File: src/rtl/sig_control.sv
// Moore traffic-light controller for a highway / country-road crossing.
// The highway rests on green. A car on the country road starts the yellow, all-red, country-green sequence.
module sig_control #(
    parameter int Y2R_DELAY = 3,
    parameter int R2G_DELAY = 2
) (
    input  logic       clock,
    input  logic       clear,
    input  logic       X,
    output logic [1:0] hwy,
    output logic [1:0] cntry,
    output logic [2:0] o_state
);

    localparam int MAX_DELAY = (Y2R_DELAY > R2G_DELAY) ? Y2R_DELAY : R2G_DELAY;
    localparam int CW        = $clog2(MAX_DELAY) + 1;

    localparam logic [CW-1:0] Y2R_LAST = CW'(Y2R_DELAY - 1);
    localparam logic [CW-1:0] R2G_LAST = CW'(R2G_DELAY - 1);

    localparam logic [1:0] LAMP_RED    = 2'd0;
    localparam logic [1:0] LAMP_YELLOW = 2'd1;
    localparam logic [1:0] LAMP_GREEN  = 2'd2;

    typedef enum logic [2:0] {
        S0 = 3'd0,
        S1 = 3'd1,
        S2 = 3'd2,
        S3 = 3'd3,
        S4 = 3'd4
    } state_t;

    state_t        r_state;
    state_t        w_next;
    logic [CW-1:0] r_count;
    logic [CW-1:0] w_count_next;

    always_ff @(posedge clock or negedge clear) begin
        if (!clear) begin
            r_state <= S0;
            r_count <= '0;
        end else begin
            r_state <= w_next;
            r_count <= w_count_next;
        end
    end

    // The counter only advances while a timed state is dwelling; every exit reloads it with zero.
    always_comb begin
        w_next       = r_state;
        w_count_next = '0;
        hwy          = LAMP_GREEN;
        cntry        = LAMP_RED;
        case (r_state)
            S0: begin
                if (X) begin
                    w_next = S1;
                end
            end
            S1: begin
                hwy = LAMP_YELLOW;
                if (r_count == Y2R_LAST) begin
                    w_next = S2;
                end else begin
                    w_count_next = r_count + CW'(1);
                end
            end
            S2: begin
                hwy = LAMP_RED;
                if (r_count == R2G_LAST) begin
                    w_next = S3;
                end else begin
                    w_count_next = r_count + CW'(1);
                end
            end
            S3: begin
                hwy   = LAMP_RED;
                cntry = LAMP_GREEN;
                if (!X) begin
                    w_next = S4;
                end
            end
            S4: begin
                hwy   = LAMP_RED;
                cntry = LAMP_YELLOW;
                if (r_count == Y2R_LAST) begin
                    w_next = S0;
                end else begin
                    w_count_next = r_count + CW'(1);
                end
            end
            default: begin
                w_next = S0;
            end
        endcase
    end

    assign o_state = r_state;

endmodule

File: config.mk
export PLATFORM = ihp-sg13g2
export DESIGN_NAME = sig_control
export DESIGN_NICKNAME = d
export VERILOG_FILES = /design/src/rtl/sig_control.sv
export SDC_FILE = /design/constraint.sdc
export NUM_CORES = 1
export LEC_CHECK = 0
export BUFFER_PORTS_ARGS = -buffer_cell sg13g2_buf_4
export CELL_PAD_IN_SITES_DETAIL_PLACEMENT = 1
export CELL_PAD_IN_SITES_GLOBAL_PLACEMENT = 1
export CORE_AREA = 20 20 83 86
export CTS_BUF_LIST = sg13g2_buf_4 sg13g2_buf_8
export DETAILED_ROUTE_END_ITERATION = 8
export DIE_AREA = 0 0 103 106
export GPL_ROUTABILITY_DRIVEN = 0
export PLACE_DENSITY_LB_ADDON = 0.25
export SLEW_MARGIN = 20
export SYNTH_ARGS = -nofsm -noshare
export SYNTH_HDL_FRONTEND = slang
export SYNTH_SLANG_ARGS = --single-unit
File: constraint.sdc
create_clock -name clock -period 2 [get_ports clock]
set_clock_uncertainty 0.1 [all_clocks]
set_input_delay 0.4 -clock clock [delete_from_list [all_inputs] [get_ports clock]]
set_output_delay 0.4 -clock clock [all_outputs]
set_load 0.005 [all_outputs]
File: ihp-sg13g2_excerpts/config.mk
# Excerpt of ihp-sg13g2/config.mk
# The design's config.mk overrides what is set with ?=.
export DONT_USE_CELLS += \
sg13g2_lgcp_1 \
sg13g2_sighold \
sg13g2_slgcp_1 \
sg13g2_dfrbp_2
export IO_PLACER_V ?= Metal2
export IO_PLACER_H ?= Metal3
export CORE_MARGIN ?= 17.5
export PLACE_DENSITY ?= 0.65
export MIN_ROUTING_LAYER    ?= Metal2
export MAX_ROUTING_LAYER    ?= Metal5
File: ihp-sg13g2_excerpts/tech.lef
# Excerpt of ihp-sg13g2/lef/sg13g2_tech.lef
LAYER Metal2
  TYPE ROUTING ;
  DIRECTION VERTICAL ;
  PITCH 0.48 ;
  WIDTH 0.20 ;
END Metal2
LAYER Metal3
  TYPE ROUTING ;
  DIRECTION HORIZONTAL ;
  PITCH 0.42 ;
  WIDTH 0.20 ;
END Metal3
LAYER Metal4
  TYPE ROUTING ;
  DIRECTION VERTICAL ;
  PITCH 0.48 ;
  WIDTH 0.20 ;
END Metal4
LAYER Metal5
  TYPE ROUTING ;
  DIRECTION HORIZONTAL ;
  PITCH 0.42 ;
  WIDTH 0.20 ;
END Metal5
# Excerpt of ihp-sg13g2/lef/sg13g2_stdcell.lef
SITE CoreSite
  CLASS CORE ;
  SIZE 0.48 BY 3.78 ;
END CoreSite
File: ihp-sg13g2_excerpts/setRC.tcl
# Excerpt of ihp-sg13g2/setRC.tcl
# kohm/um and pF/um, for estimates until the routed wires are extracted.
set_layer_rc -layer Metal2 -resistance 2.53519E-03 -capacitance 1.69121E-04
set_layer_rc -layer Metal3 -resistance 1.54329E-03 -capacitance 1.82832E-04
set_layer_rc -layer Metal4 -resistance 6.31424E-04 -capacitance 1.66454E-04
set_layer_rc -layer Metal5 -resistance 6.84051E-04 -capacitance 8.57431E-05
set_wire_rc -signal -resistance 2.07259E-03 -capacitance 1.73072E-04
set_wire_rc -clock -resistance 2.48603E-03 -capacitance 1.44812E-04
File: ihp-sg13g2_excerpts/cells.lib
/* An excerpt, not the whole library; the values are those that the flow read. Cells: for some kinds
   of gate, the type with the most instances after synthesis of the first run. It also covers part
   of the worst setup path after layout of the first run. Some of that path's arcs have their delay
   table, with only the index points near the path's slews and loads. The other tables are samples,
   cut to their first index points. Other cells, attributes and tables are omitted. */
/* ihp-sg13g2/lib/sg13g2_stdcell_typ_1p20V_25C.lib */
library (sg13g2_stdcell_typ_1p20V_25C) {
  delay_model : table_lookup;
  capacitive_load_unit (1,pf);
  leakage_power_unit : "1pW";
  time_unit : "1ns";
  voltage_unit : "1V";
  input_threshold_pct_fall : 50;
  input_threshold_pct_rise : 50;
  nom_temperature : 25;
  nom_voltage : 1.2;
  output_threshold_pct_fall : 50;
  output_threshold_pct_rise : 50;
  slew_lower_threshold_pct_fall : 20;
  slew_lower_threshold_pct_rise : 20;
  slew_upper_threshold_pct_fall : 80;
  slew_upper_threshold_pct_rise : 80;
  operating_conditions (sg13g2_stdcell_typ_1p20V_25C) {
    process : 1;
    temperature : 25;
    voltage : 1.2;
  }
  power_lut_template (POWER_7x7ds1) {
    variable_1 : input_transition_time;
    variable_2 : total_output_net_capacitance;
  }
  lu_table_template (TIMING_DELAY_7x7ds1) {
    variable_1 : input_net_transition;
    variable_2 : total_output_net_capacitance;
  }
  power_lut_template (passive_POWER_7x1ds1) {
    variable_1 : input_transition_time;
  }
  cell (sg13g2_a21oi_1) {
    area : 9.072;
    cell_leakage_power : 114.477;
    pin (Y) {
      direction : "output";
      function : "!((A1*A2)+B1)";
    }
    pin (A1) {
      direction : "input";
      capacitance : 0.00301392;
    }
    pin (A2) {
      direction : "input";
      capacitance : 0.00304949;
    }
    pin (B1) {
      direction : "input";
      capacitance : 0.00287829;
    }
  }
  cell (sg13g2_buf_1) {
    area : 7.2576;
    pin (X) {
      direction : "output";
      function : "A";
      timing () {
        related_pin : "A";
        timing_sense : positive_unate;
        timing_type : combinational;
        cell_fall (TIMING_DELAY_7x7ds1) {
          index_1 ("0.0186, 0.0966, 0.174");
          index_2 ("0.0234, 0.039");
          values ( \
            "0.107891, 0.142774", \
            "0.142136, 0.177085", \
            "0.163464, 0.198522" \
          );
        }
      }
    }
    pin (A) {
      direction : "input";
      capacitance : 0.00226339;
    }
  }
  cell (sg13g2_buf_4) {
    area : 14.5152;
    pin (X) {
      direction : "output";
      function : "A";
      timing () {
        related_pin : "A";
        timing_sense : positive_unate;
        timing_type : combinational;
        cell_rise (TIMING_DELAY_7x7ds1) {
          index_1 ("0.0186, 0.0966, 0.174");
          index_2 ("0.001, 0.0936");
          values ( \
            "0.0708627, 0.146472", \
            "0.112562, 0.189354", \
            "0.142069, 0.221334" \
          );
        }
      }
    }
    pin (A) {
      direction : "input";
      capacitance : 0.00370215;
    }
  }
  cell (sg13g2_dfrbpq_1) {
    area : 48.9888;
    cell_leakage_power : 510.516;
    pin (Q) {
      direction : "output";
      function : "IQ";
      timing () {
        related_pin : "CLK";
        timing_sense : non_unate;
        timing_type : rising_edge;
        cell_fall (TIMING_DELAY_7x7ds1) {
          index_1 ("0.0186, 0.0966, 0.174");
          index_2 ("0.001, 0.0234");
          values ( \
            "0.154285, 0.209118", \
            "0.191894, 0.246853", \
            "0.217177, 0.272107" \
          );
        }
      }
    }
    pin (CLK) {
      direction : "input";
      capacitance : 0.00276968;
      internal_power () {
        rise_power (passive_POWER_7x1ds1) {
          index_1 ("0.0186, 0.0966");
          values ( \
            "0.0110468, 0.0106605" \
          );
        }
      }
    }
    pin (D) {
      direction : "input";
      capacitance : 0.00141962;
    }
    pin (RESET_B) {
      direction : "input";
      capacitance : 0.00508666;
    }
    ff (IQ,IQN) {
      clear : "RESET_B'";
      clocked_on : "CLK";
      next_state : "D";
    }
  }
  cell (sg13g2_inv_1) {
    area : 5.4432;
    cell_leakage_power : 63.0032;
    pin (Y) {
      direction : "output";
      function : "!(A)";
      timing () {
        related_pin : "A";
        timing_sense : negative_unate;
        timing_type : combinational;
        cell_rise (TIMING_DELAY_7x7ds1) {
          index_1 ("0.0186, 0.0966");
          index_2 ("0.001, 0.0234");
          values ( \
            "0.0205647, 0.0848969", \
            "0.0398334, 0.127379" \
          );
        }
      }
    }
    pin (A) {
      direction : "input";
      capacitance : 0.00286745;
    }
  }
  cell (sg13g2_nand2_1) {
    area : 7.2576;
    pin (Y) {
      direction : "output";
      function : "!(A*B)";
      timing () {
        related_pin : "B";
        timing_sense : negative_unate;
        timing_type : combinational;
        cell_fall (TIMING_DELAY_7x7ds1) {
          index_1 ("0.0186, 0.0966, 0.174");
          index_2 ("0.001, 0.0234");
          values ( \
            "0.0350609, 0.128175", \
            "0.0596944, 0.16506", \
            "0.0739712, 0.196359" \
          );
        }
      }
    }
    pin (A) {
      direction : "input";
      capacitance : 0.00288593;
    }
    pin (B) {
      direction : "input";
      capacitance : 0.00297812;
    }
  }
  cell (sg13g2_nand2b_1) {
    area : 9.072;
    cell_leakage_power : 128.618;
    pin (Y) {
      direction : "output";
      function : "!(!A_N*B)";
      internal_power () {
        related_pin : "B";
        rise_power (POWER_7x7ds1) {
          index_1 ("0.0186, 0.0966, 0.174");
          index_2 ("0.001, 0.0234");
          values ( \
            "0.00203708, 0.00218975", \
            "0.00189283, 0.00205823", \
            "0.00202284, 0.00199807" \
          );
        }
      }
    }
    pin (A_N) {
      direction : "input";
      capacitance : 0.00224218;
    }
    pin (B) {
      direction : "input";
      capacitance : 0.00302537;
    }
  }
  cell (sg13g2_nor2_1) {
    area : 7.2576;
    pin (Y) {
      direction : "output";
      function : "!(A+B)";
      timing () {
        related_pin : "B";
        timing_sense : negative_unate;
        timing_type : combinational;
        cell_rise (TIMING_DELAY_7x7ds1) {
          index_1 ("0.0186, 0.0966");
          index_2 ("0.001, 0.0234, 0.039");
          values ( \
            "0.0354437, 0.167884, 0.257977", \
            "0.0583183, 0.203188, 0.293381" \
          );
        }
      }
    }
    pin (A) {
      direction : "input";
      capacitance : 0.00304068;
    }
    pin (B) {
      direction : "input";
      capacitance : 0.00291906;
    }
  }
  cell (sg13g2_o21ai_1) {
    area : 9.072;
    cell_leakage_power : 126.64;
    pin (Y) {
      direction : "output";
      function : "!((A1+A2)*B1)";
    }
    pin (A1) {
      direction : "input";
      capacitance : 0.00337155;
    }
    pin (A2) {
      direction : "input";
      capacitance : 0.0033406;
    }
    pin (B1) {
      direction : "input";
      capacitance : 0.00320963;
    }
  }
}
**The excerpt's cells in the synthesized netlist of the first run**

Cells by type:

| library cell | number | area of all instances (um2) |
|---|---|---|
| dfrbpq_1 | 6 | 293.9 |
| nand2b_1 | 6 | 54.4 |
| o21ai_1 | 6 | 54.4 |
| inv_1 | 5 | 27.2 |
| a21oi_1 | 4 | 36.3 |
| nand2_1 | 4 | 29.0 |
| nor2_1 | 3 | 21.8 |
| buf_1 | 1 | 7.3 |
| other types (14) | 19 | 263.1 |
| all cells | 54 | 787.4 |

**Slew, load and delay along the final worst setup path of the first run**

Loads are pin plus wire capacitance. Wire resistance can move a delay away from a plain table lookup.

- Path type: register to output
- Clock arrival at the launching flip-flop: 0.1606 ns

Arcs:

| library cell | arc | transitions | input wire delay (ns) | input transition (ns) | load (pF) | arc delay (ns) | output arrival (ns) |
|---|---|---|---|---|---|---|---|
| dfrbpq_1 | CLK to Q | rise to fall | 0.0000 | 0.0325 | 0.0226 | 0.2137 | 0.3743 |
| buf_1 | A to X | fall to fall | 0.0002 | 0.0765 | 0.0244 | 0.1353 | 0.5098 |
| nor2_1 | B to Y | fall to rise | 0.0002 | 0.0820 | 0.0107 | 0.1154 | 0.6254 |
| nand2_1 | B to Y | rise to fall | 0.0001 | 0.1103 | 0.0076 | 0.0939 | 0.7194 |
| inv_1 | A to Y | fall to rise | 0.0000 | 0.0726 | 0.0044 | 0.0460 | 0.7655 |
| buf_4 | A to X | rise to rise | 0.0000 | 0.0357 | 0.0072 | 0.0851 | 0.8506 |

- Arrival: 0.8507 ns
- Required time: 1.5000 ns
- Path slack: 0.6493 ns

==> impl_results.rst, run 1 <==
.. list-table::
   :header-rows: 1

   * - Metric
     - Value
   * - Max Fclk
     - 0.740 GHz
   * - Fraction of layout cells with a size suffix above 1
     - a little under a quarter
   * - Source-to-sink clock delay at the later pin of the worst-skew pair
     - 0.16 ns
   * - Maximum number of pins on one net before global-route repair
     - 9
   * - Worst IR Drop VDD
     - approximately 4.0 mV
   * - Net count of the mapped netlist
     - 57
   * - Detailed placement HPWL
     - ~1200 um
   * - Warnings from Yosys
     - 1
   * - Die span in x
     - roughly 100 um
   * - Data arrival time of the critical path
     - between 0.8 and 0.9 ns
   * - Metal3 Use GR
     - 3.79%
   * - Crit Path Max Fanout
     - 6
   * - Setup repair after global routing missed its margin
     - no
   * - IO Count
     - 10
   * - Worst-case clock buffer depth
     - 2
   * - CTS root buffer
     - buf_4
   * - Accumulated negative setup slack
     - 0 ns
   * - Worst setup slack for register-to-register paths
     - just over 1 ns
   * - Post-layout minimum cycle time
     - 1.35 ns
   * - Number of well taps
     - 0
   * - Post-route clock period utilization
     - 67.5%
   * - Power after layout
     - around 0.00059 W
   * - Class of the tightest hold or removal check
     - flop to flop
   * - Total Routing Usage GR
     - between 2 and 2.5%
   * - Die ar.
     - about 11,000 um^2
   * - Clock Power Share
     - ~14%
   * - Clock transition at the registers of the reported paths
     - approximately 0.030 ns
   * - Clk sink count
     - 6
   * - Post-Syn Instances
     - 54
   * - Area taken by multi-input logic gates
     - around 380 um^2
   * - Part of the power in combinational logic
     - between 40% and 50%
   * - Final count of hold timing violations
     - 0
   * - Synthesized cell area
     - about 790 um^2
   * - Overflow after GRT
     - 0
   * - Max-slew violation count
     - 0
   * - Type of element launching the critical path
     - flop
   * - Number of levels the H-tree was split into
     - 1
   * - Share of the synthesized area in the top cell type
     - a little under two fifths
   * - Global-route wire length before repair
     - between 2000 and 2500 um
   * - Relative slew slack
     - between 90% and 100%
   * - Number of global-route vias before repair
     - between 400 and 500
   * - Int Pwr
     - 0.000416 W
   * - Largest area contributor in the netlist
     - dfrbpq_1
   * - Max capacitance violation total
     - 0
   * - Part of the Yosys area used for sequential elements
     - a little under two fifths
   * - Data required time of the worst path
     - ~1.5 ns
   * - Area growth syn-to-layout
     - 15.0%
   * - Die Y
     - between 100 and 150 um
   * - Antenna violations before repair
     - 0
   * - Inserted Diodes
     - 0
   * - Pwr/cell area
     - approximately 660 nW/um^2
   * - Clock tree from TritonCTS
     - built
   * - CP Launch Point
     - o_state[2]
   * - Starting density of the core
     - a little over a fifth
   * - Post-DRT Antenna Nets
     - 0
   * - Average cell area after synthesis
     - approximately 15 um^2
   * - Area of the core region
     - around 3800 um^2
   * - Metal4 track demand over resource in global routing
     - 0%
   * - Hold Path Origin
     - o_state[2]
   * - Remaining DRCs
     - 0
   * - Setup CP Type
     - flop to primary output
   * - Share of total power consumed by net switching
     - roughly 30%
   * - Top area cells in the synthesized netlist
     - dfrbpq_1, buf_8, nand2b_1
   * - Detailed-route vias per instance
     - just under 6
   * - IO buf count
     - 9
   * - Gates resized, CTS repair
     - 0
   * - Critical path capture point type
     - primary output
   * - Gr busiest metal
     - Metal2
   * - Outcome
     - complete, no violations
   * - Detailed Route Iter0 Violations
     - 15
   * - Pins over their fanout limit
     - 0
   * - Number of hold buffers added after CTS
     - 0
   * - Sequential cell area
     - just under 300 um^2
   * - Cts bufs inserted
     - 3
   * - FP Rows
     - 16
   * - Number of flip-flops and latches in the synthesized netlist
     - 6
   * - Distinct cells, synth
     - 22
   * - Total Nets Final
     - 70
   * - Via count
     - 379
   * - LEAKAGE
     - ~180 nW
   * - Sequential power share
     - a little over two fifths
   * - Worst flop-to-flop path startpoint
     - o_state[0]
   * - Least-Margin Pin Slew
     - between 0.1 and 0.15 ns
   * - Wire length per cell after detailed routing
     - 23.2 um
   * - Layout filler cell count
     - ~300
   * - Global routing usage on Metal2
     - roughly 5.2%
   * - Drt total wl
     - approximately 1500 um
   * - Net switching component of the power
     - between 0.00015 and 0.0002 W
   * - Final setup vio count
     - 0
   * - Number of detailed-routing iterations run before antenna repair
     - 4
   * - Post-CTS Repair Setup Buffers
     - 0
## kinds of logic (layout without fill, tap and decap cells)
group | Yosys count | count (layout) | synth area share (%)
AOI/OAI and AO/OA | 13 | 13 | 16.8
xor gates and xnor gates | 2 | 2 | 3.69
and+or+nand+nor | 23 | 23 | 27.9
buffers and inverters | 10 | 21 | 14.3
DFF | 6 | 6 | 37.3
## area by class of cell
type / count / share of cell area (%)
inverters: 6 / 3.81
multi-input cells: 38 / 42.1
clock buffers: 3 / 4.81
flip-flops and latches: 6 / 32.5
repair buffers: 12 / 16.8
## layer usage
| layer | routed length [um] | vias to the layer above | share of wire (%) |
|---|---|---|---|
| Metal5 | 0 | - | 0 |
| Metal4 | 18 | 0 | 1.2 |
| Metal3 | 752 | 4 | 50 |
| Metal2 | 736 | 168 | 49 |
| Metal1 | - | 207 | - |
## flip-flops by register name (all words and copies together), names as in the netlist
| register | count |
|---|---|
| o_state | 3 |
| r_count | 3 |
## power by group through the flow
stage               clock [W]  combinational [W]  sequential, W
floorplan                   0           0.000192       0.000251
global placement            0           0.000257       0.000264
detailed placement          0           0.000253       0.000262
CTS                 0.0000876           0.000255       0.000261
global route        0.0000947           0.000281       0.000266
finish              0.0000862           0.000247       0.000262
## cells in the final DEF (no fill, tap or decap), drive strengths merged, types with 2 or more instances in the layout
| cell type | netlist | layout |
|---|---|---|
| nor2b | 2 | 2 |
| nand2 | 4 | 4 |
| nor2 | 3 | 3 |
| nand3b | 2 | 2 |
| a21oi | 4 | 4 |
| and2 | 2 | 2 |
| dfrbpq | 6 | 6 |
| o21ai | 6 | 6 |
| inv | 6 | 6 |
| a221oi | 2 | 2 |
| buf | 4 | 15 |
| nand2b | 6 | 6 |
## synthesized netlist by cell type
master	count
or4_1	1
xnor2_1	1
nand4_1	1
xor2_1	1
and2_1	2
o21ai_1	6
a21o_1	1
nor2b_2	1
nand3b_1	2
nor2b_1	1
inv_1	5
nand2b_1	6
buf_1	1
a21oi_1	4
dfrbpq_1	6
or3_1	1
or2_2	1
inv_2	1
a221oi_1	2
nand2_1	4
nor2_1	3
buf_8	3
## through the flow
stage          cells  instance area (um^2)  hold slack, ns  utilization, %  setup slack, ns
6_report          65                   905           0.219            24.0            0.649
3_5_place_dp      62                   862           0.207            22.8            0.826
2_1_floorplan     54                   787           0.238               -            0.938
5_1_grt           65                   905           0.240            24.0            0.554
3_3_place_gp      62                   862           0.204            22.8            0.839
4_1_cts           65                   905           0.216            24.0            0.645
## worst max-delay path: stages, from the launching register on
cell and delay [ns]:
dfrbpq_1 0.21, buf_1 0.14, nor2_1 0.12, nand2_1 0.09, inv_1 0.05, buf_4 0.09
## final timing paths
check                        endpoint  cells after the start
setup reg to reg           o_state[1]                      4
setup / recovery               hwy[0]                      5
hold reg to reg            o_state[1]                      1
hold / removal             o_state[1]                      1
min in group asynchronous  o_state[1]                      1
max in group asynchronous  r_count[2]                      1
Power figures use the tool's default switching activity.
==> run 2, diff against run 1 <==
==> constraint.sdc (replaced) <==
create_clock -name clock -period 1.4 [get_ports clock]
set_clock_uncertainty 0.1 [all_clocks]
set_input_delay 0.28 -clock clock [delete_from_list [all_inputs] [get_ports clock]]
set_output_delay 0.28 -clock clock [all_outputs]
set_load 0.005 [all_outputs]
==> run 2 against run 1 <==
Against the previous run: sequential share of layout area shrank 0.26 points; combinational power increased by 46%; largest power group unchanged; critical path type unchanged; register-to-register slack got worse by 0.57 ns.
==> impl_results.rst, run 2 (synthesis gave the netlist of run 1 again) <==
.. list-table::
   :header-rows: 1

   * - Metric
     - Value
   * - Outcome
     - complete, no violations
   * - Worst-case clock buffer depth
     - 2 (unchanged)
   * - Final Util
     - 24.2% (+0.19 points)
   * - Final setup margin
     - 0.233 ns (-0.417 ns)
   * - Max Fclk
     - roughly 0.86 GHz
   * - Setup Slack @ Placement
     - 0.399 ns (-0.427 ns)
   * - Crit Path Max Fanout
     - 7 (+1)
   * - Number of global-route vias before repair
     - 411 (-1.9%)
   * - IO Count
     - 10 (unchanged)
   * - Max-slew violation count
     - 0 (unchanged)
   * - Max capacitance violation total
     - 0 (unchanged)
   * - LEAKAGE
     - 175 nW (-0.39%)
   * - Final count of hold timing violations
     - 0 (unchanged)
   * - Accumulated negative setup slack
     - 0 ns (unchanged)
   * - Maximum number of pins on one net before global-route repair
     - 9 (unchanged)
   * - Overflow after GRT
     - 0 (unchanged)
   * - Post-route clock period utilization
     - between 80% and 90%
   * - Maximum single-stage delay on the critical path
     - 0.24 ns (+0.03 ns)
   * - Area of the core region
     - 3770 um^2 (unchanged)
   * - Number of hold buffers added after CTS
     - 0 (unchanged)
   * - Global-route wire length before repair
     - 2480 um (+0.28%)
   * - Post-layout minimum cycle time
     - 1.17 ns
   * - Critical-path cell list
     - nor2b_2 -> and2_1 -> buf_4
   * - Pwr/cell area
     - 934 nW/um^2 (+42%)
   * - Clk sink count
     - 6 (unchanged)
   * - Gates resized, CTS repair
     - 0 (unchanged)
   * - Detailed-route vias per instance
     - 5.74 (-1.5%)
   * - Inserted Diodes
     - 0 (unchanged)
   * - Number of levels the H-tree was split into
     - 1 (unchanged)
   * - Worst setup slack for register-to-register paths
     - 0.44 ns (-0.57 ns)
   * - Layout filler cell count
     - 298 (-0.33%)
   * - Source-to-sink clock delay at the later pin of the worst-skew pair
     - 0.16 ns (about the same)
   * - Final setup vio count
     - 0 (unchanged)
   * - Worst IR Drop VDD
     - 5.14 mV (+28%)
   * - Worst flop-to-flop path startpoint
     - o_state[2]
   * - Clock transition at the registers of the reported paths
     - 0.03 ns (about the same)
   * - Capturing point of the worst reg2reg path
     - r_count[0]
   * - Drt total wl
     - 1570 um (+3.9%)
   * - Number of detailed-routing iterations run before antenna repair
     - 3 (-1)
   * - Die Y
     - 106 um (unchanged)
   * - Detailed Route Iter0 Violations
     - 11 (-4)
   * - Post-DRT Antenna Nets
     - 0 (unchanged)
   * - Setup repair after global routing missed its margin
     - no
   * - Via count
     - 379 (unchanged)
   * - Number of well taps
     - 0 (unchanged)
   * - Die ar.
     - 10,900 um^2 (unchanged)
   * - Post-CTS Repair Setup Buffers
     - 0 (unchanged)
   * - Die span in x
     - 103 um (unchanged)
   * - Clock tree from TritonCTS
     - built
   * - Pins over their fanout limit
     - 0 (unchanged)
   * - Antenna violations before repair
     - 0 (unchanged)
   * - Starting density of the core
     - 20.9% (unchanged)
   * - Setup CP Type
     - flop to primary output
   * - Data required time of the worst path
     - 1.02 ns (-0.48 ns)
   * - Remaining DRCs
     - 0 (unchanged)
   * - Class of the tightest hold or removal check
     - input port to asynchronous set/reset pin
   * - Worst Hold Slack
     - 0.228 ns (+0.00923 ns)
   * - Count of buffering cells on the critical path with inverters included
     - 1 (-2)
   * - Largest delay share family, worst path
     - simple AND/OR/NAND/NOR gates
   * - Data arrival time of the critical path
     - 0.79 ns (-0.06 ns)
   * - Worst Reg2Reg Path Length in Cells
     - 4 (unchanged)
   * - Total Nets Final
     - 71 (+1.4%)
   * - FP Rows
     - 16 (unchanged)
   * - Least-Margin Pin Slew
     - 0.166 ns (+0.0249 ns)
   * - Highest-count cells in the layout ignoring fill and taps
     - buf_4, nand2b_1, o21ai_1, dfrbpq_1, inv_1
   * - Most frequent standard cell in the layout excluding fill and tap cells
     - buf_4
   * - Total Routing Usage GR
     - 2.23% (+0.019 points)
   * - Type of element launching the critical path
     - flop
   * - IO buf count
     - 9 (unchanged)
   * - Fraction of layout cells with a size suffix above 1
     - 22.7% (-0.35 points)
   * - Area growth syn-to-layout
     - 15.9%
   * - Cts bufs inserted
     - 3 (unchanged)
   * - CTS root buffer
     - buf_4
   * - Relative slew slack
     - 93.4% (-0.99 points)
   * - Library cell contributing the largest single delay on the critical path
     - dfrbpq_1
   * - Critical path capture point type
     - primary output
   * - Wire length per cell after detailed routing
     - 23.7 um (+2.3%)
[run 2: changes by cell type in the layout (fill, tap and decap cells not counted)]
cell and delta:
buf_1 +1
[run 2: how the worst max path moves through the flow]
stage / startpoint / to / slack (ns) / cells after the start
2_1_floorplan: o_state[1] / cntry[1] / 0.46 / 4
3_3_place_gp: o_state[2] / hwy[1] / 0.38 / 3
3_5_place_dp: o_state[1] / cntry[1] / 0.40 / 3
4_1_cts: o_state[1] / cntry[1] / 0.22 / 3
5_1_grt: o_state[2] / hwy[1] / 0.16 / 3
6_report: o_state[1] / cntry[1] / 0.23 / 3
[run 2: report_power, final]
group | internal, W | switching, W | total, W
logic | 0.000196 | 0.000164 | 0.000360
clock network | 0.0000779 | 0.0000392 | 0.000117
registers | 0.000324 | 0.0000511 | 0.000375
total | 0.000598 | 0.000254 | 0.000852
[run 2: final cells by class]
class | instances | area (um^2) | area share [%]
inverters | 6 | 34.5 | 3.78
multi-input cells | 38 | 381 | 41.7
flip-flops and latches | 6 | 294 | 32.2
clock buffers | 3 | 43.5 | 4.77
repair buffers | 13 | 160 | 17.5
[run 2: metrics by stage]
| step | area [um^2] | std cells | power (W) |
|---|---|---|---|
| detailed placement | 869 | 63 | 0.000744 |
| CTS | 913 | 66 | 0.000869 |
| global placement | 869 | 63 | 0.000750 |
| global route | 913 | 66 | 0.000922 |
| floorplan | 787 | 54 | 0.000634 |
| finish | 913 | 66 | 0.000852 |
[run 2: worst register-to-register path: stages (launching register included)]
cell      delay, ns
dfrbpq_1       0.27
buf_1          0.14
nor2b_1        0.14
a21oi_1        0.09
o21ai_1        0.09
[run 2: metal layers]
layer,vias up,GRT usage [%],routed length (um)
Metal1,208,-,-
Metal2,167,5.66,844
Metal3,4,3.55,715
Metal4,0,0,7
Metal5,-,0,0
==> run 3, diff against run 2 <==
==> constraint.sdc (replaced) <==
create_clock -name clock -period 0.95 [get_ports clock]
set_clock_uncertainty 0.1 [all_clocks]
set_input_delay 0.19 -clock clock [delete_from_list [all_inputs] [get_ports clock]]
set_output_delay 0.19 -clock clock [all_outputs]
set_load 0.005 [all_outputs]
==> run 3 against run 2 <==
Against the previous run: the run now ends with setup timing unresolved; via count is 21% higher; critical path depth is 2 higher; global-route usage is 0.39 points higher; combinational power is 110% higher; total power is 76% higher; register-to-register slack worse by 0.48 ns; critical endpoint is now o_state[0]; worst setup slack worse by 0.27 ns; count of clock-buffer cells in the layout stayed put; first-iteration DRC count is 45% higher; wire length is 20% higher; die area stayed put; sequential share of layout area is 4.6 points lower; largest cell class unchanged.
==> impl_results.rst, run 3 (synthesis gave the netlist of run 1 again) <==
.. list-table::
   :header-rows: 1

   * - Metric
     - Value
   * - Outcome
     - finished, violations left
   * - Violated checks
     - setup timing
   * - Detailed-routed wire length on Metal3
     - 820 um (+15%)
   * - Via count
     - 459 (+21%)
   * - Fraction of layout cells with a size suffix above 1
     - 37.2% (+14 points)
   * - Worst Reg2Reg Path Length in Cells
     - 5 (+1)
   * - Most frequent standard cell in the layout excluding fill and tap cells
     - buf_4
   * - Clk sink count
     - 6 (unchanged)
   * - Clock transition at the registers of the reported paths
     - 0.03 ns (about the same)
   * - Worst IR Drop VDD
     - 7.05 mV (+37%)
   * - Total Routing Usage GR
     - 2.62% (+0.39 points)
   * - Worst flop-to-flop path startpoint
     - o_state[1]
   * - Least-Margin Pin Slew
     - 0.145 ns (-0.0212 ns)
   * - Post-route clock period utilization
     - 104%
   * - Class of the tightest hold or removal check
     - input port to asynchronous set/reset pin
   * - Pins over their fanout limit
     - 0 (unchanged)
   * - Die span in x
     - 103 um (unchanged)
   * - Number of detailed-routing iterations run before antenna repair
     - 4 (+1)
   * - Setup CP Type
     - flop to flop
   * - Type of element launching the critical path
     - flop
   * - Number of hold buffers added after CTS
     - 0 (unchanged)
   * - Remaining DRCs
     - 0 (unchanged)
   * - Setup repair after global routing missed its margin
     - yes
   * - Wire length per cell after detailed routing
     - 24.1 um (+1.6%)
   * - Post-layout minimum cycle time
     - around 0.99 ns
   * - Die Y
     - 106 um (unchanged)
   * - CP Launch Point
     - o_state[1]
   * - Capturing point of the worst reg2reg path
     - o_state[0]
   * - Maximum number of pins on one net before global-route repair
     - 8 (-1)
   * - Post-DRT Antenna Nets
     - 0 (unchanged)
   * - Pwr/cell area
     - 1380 nW/um^2 (+48%)
   * - Detailed placement HPWL
     - between 1000 and 1500 um
   * - Detailed Route Iter0 Violations
     - 16 (+5)
   * - IO buf count
     - 9 (unchanged)
   * - End of the critical path
     - o_state[0]
   * - Clock tree from TritonCTS
     - built
   * - Data required time of the worst path
     - 0.87 ns (-0.15 ns)
   * - Final standard cell count with taps included and fillers excluded
     - 78 (+18%)
   * - Detailed-route vias per instance
     - 5.88 (+2.5%)
   * - Setup Slack @ Placement
     - 0.0229 ns (-0.376 ns)
   * - Inserted Diodes
     - 0 (unchanged)
   * - Final setup margin
     - -0.0387 ns (-0.271 ns)
   * - Number of global-route vias before repair
     - 483 (+18%)
   * - Worst Hold Slack
     - 0.139 ns (-0.0893 ns)
   * - Starting density of the core
     - 20.9% (unchanged)
   * - Final Util
     - 28.7% (+4.6 points)
   * - CTS root buffer
     - buf_4
   * - Global-route wire length before repair
     - 2990 um (+21%)
   * - Cts bufs inserted
     - 3 (unchanged)
   * - Antenna violations before repair
     - 0 (unchanged)
   * - Final setup vio count
     - 5 (+5)
   * - Worst-case clock buffer depth
     - 2 (unchanged)
   * - Drt total wl
     - 1880 um (+20%)
   * - Worst setup slack for register-to-register paths
     - -0.04 ns (-0.48 ns)
   * - Max Fclk
     - approximately 1.0 GHz
   * - Area of the core region
     - 3770 um^2 (unchanged)
   * - Die ar.
     - 10,900 um^2 (unchanged)
   * - Crit Path Max Fanout
     - 6 (-1)
   * - Highest-count cells in the layout ignoring fill and taps
     - buf_4, buf_1, nand2b_1, o21ai_1
   * - Total Nets Final
     - 83 (+17%)
   * - Max-slew violation count
     - 0 (unchanged)
   * - Critical path capture point type
     - flop
   * - Source-to-sink clock delay at the later pin of the worst-skew pair
     - 0.16 ns (about the same)
   * - Metal2 Routed Length
     - 1000 um (+19%)
   * - Data arrival time of the critical path
     - 0.90 ns (+0.11 ns)
   * - FP Rows
     - 16 (unchanged)
   * - DP Cell Count
     - 66 (+4.8%)
   * - Max capacitance violation total
     - 0 (unchanged)
   * - IO Count
     - 10 (unchanged)
   * - LEAKAGE
     - 167 nW (-4.3%)
   * - Overflow after GRT
     - 0 (unchanged)
   * - Metal4 WL
     - 57 um (+710%)
   * - Number of levels the H-tree was split into
     - 1 (unchanged)
   * - Relative slew slack
     - 94.2% (+0.85 points)
   * - Area growth syn-to-layout
     - 37.8%
   * - Final count of hold timing violations
     - 0 (unchanged)
   * - Number of well taps
     - 0 (unchanged)
==> run 3: what timing repair did <==
| item | 4_1_cts | 5_1_grt |
|---|---|---|
| setup buffers | 9 | 1 |
| resized for setup | 9 | 4 |
| pin swaps | 5 | 5 |
| endpoints found under the setup margin | 4 | 8 |
| endpoints found under the hold margin | 0 | 0 |
==> run 3: how the worst min path moves through the flow <==
stage	slack, ns	end	startpoint
2_1_floorplan	0.19	o_state[0]	clear
4_1_cts	0.14	r_count[0]	clear
5_1_grt	0.14	o_state[1]	clear
3_5_place_dp	0.27	o_state[0]	o_state[2]
6_report	0.14	o_state[1]	clear
3_3_place_gp	0.26	o_state[0]	o_state[2]
==> run 3: cell type report <==
| type | count | area (um^2) |
|---|---|---|
| Sequential cell | 6 | 299 |
| Fill cell | 289 | 2690 |
| Multi-Input combinational cell | 38 | 396 |
| Clock buffer | 3 | 43.5 |
| Inverter | 6 | 36.3 |
| Timing Repair Buffer | 25 | 310 |
==> run 3: where the power goes <==
part           internal [W]  switching (W)
combinational      0.000450       0.000310
clock              0.000115      0.0000662
sequential         0.000485      0.0000765
==> run 3: through the flow <==
| step | cell area (um^2) | power, W | TNS, ns |
|---|---|---|---|
| final | 1090 | 0.00150 | -0.0958 |
| after global routing | 1090 | 0.00162 | -0.416 |
| after CTS | 1060 | 0.00148 | -0.0743 |
| after detailed placement | 925 | 0.00117 | 0 |
| after global placement | 925 | 0.00118 | 0 |
| after floorplan | 787 | 0.000934 | 0 |
==> run 3: per-layer routing <==
metal | vias up | GRT usage [%] | part of all wire, %
Metal3 | 16 | 4.02 | 44
Metal5 | - | 0 | 0
Metal4 | 0 | 0 | 3.0
Metal1 | 231 | - | -
Metal2 | 212 | 6.90 | 53
==> run 3: critical path, stage by stage (launching register included) <==
cell,delay [ns]
dfrbpq_2,0.20
buf_1,0.11
buf_8,0.09
inv_1,0.04
or3_1,0.16
a221oi_1,0.14
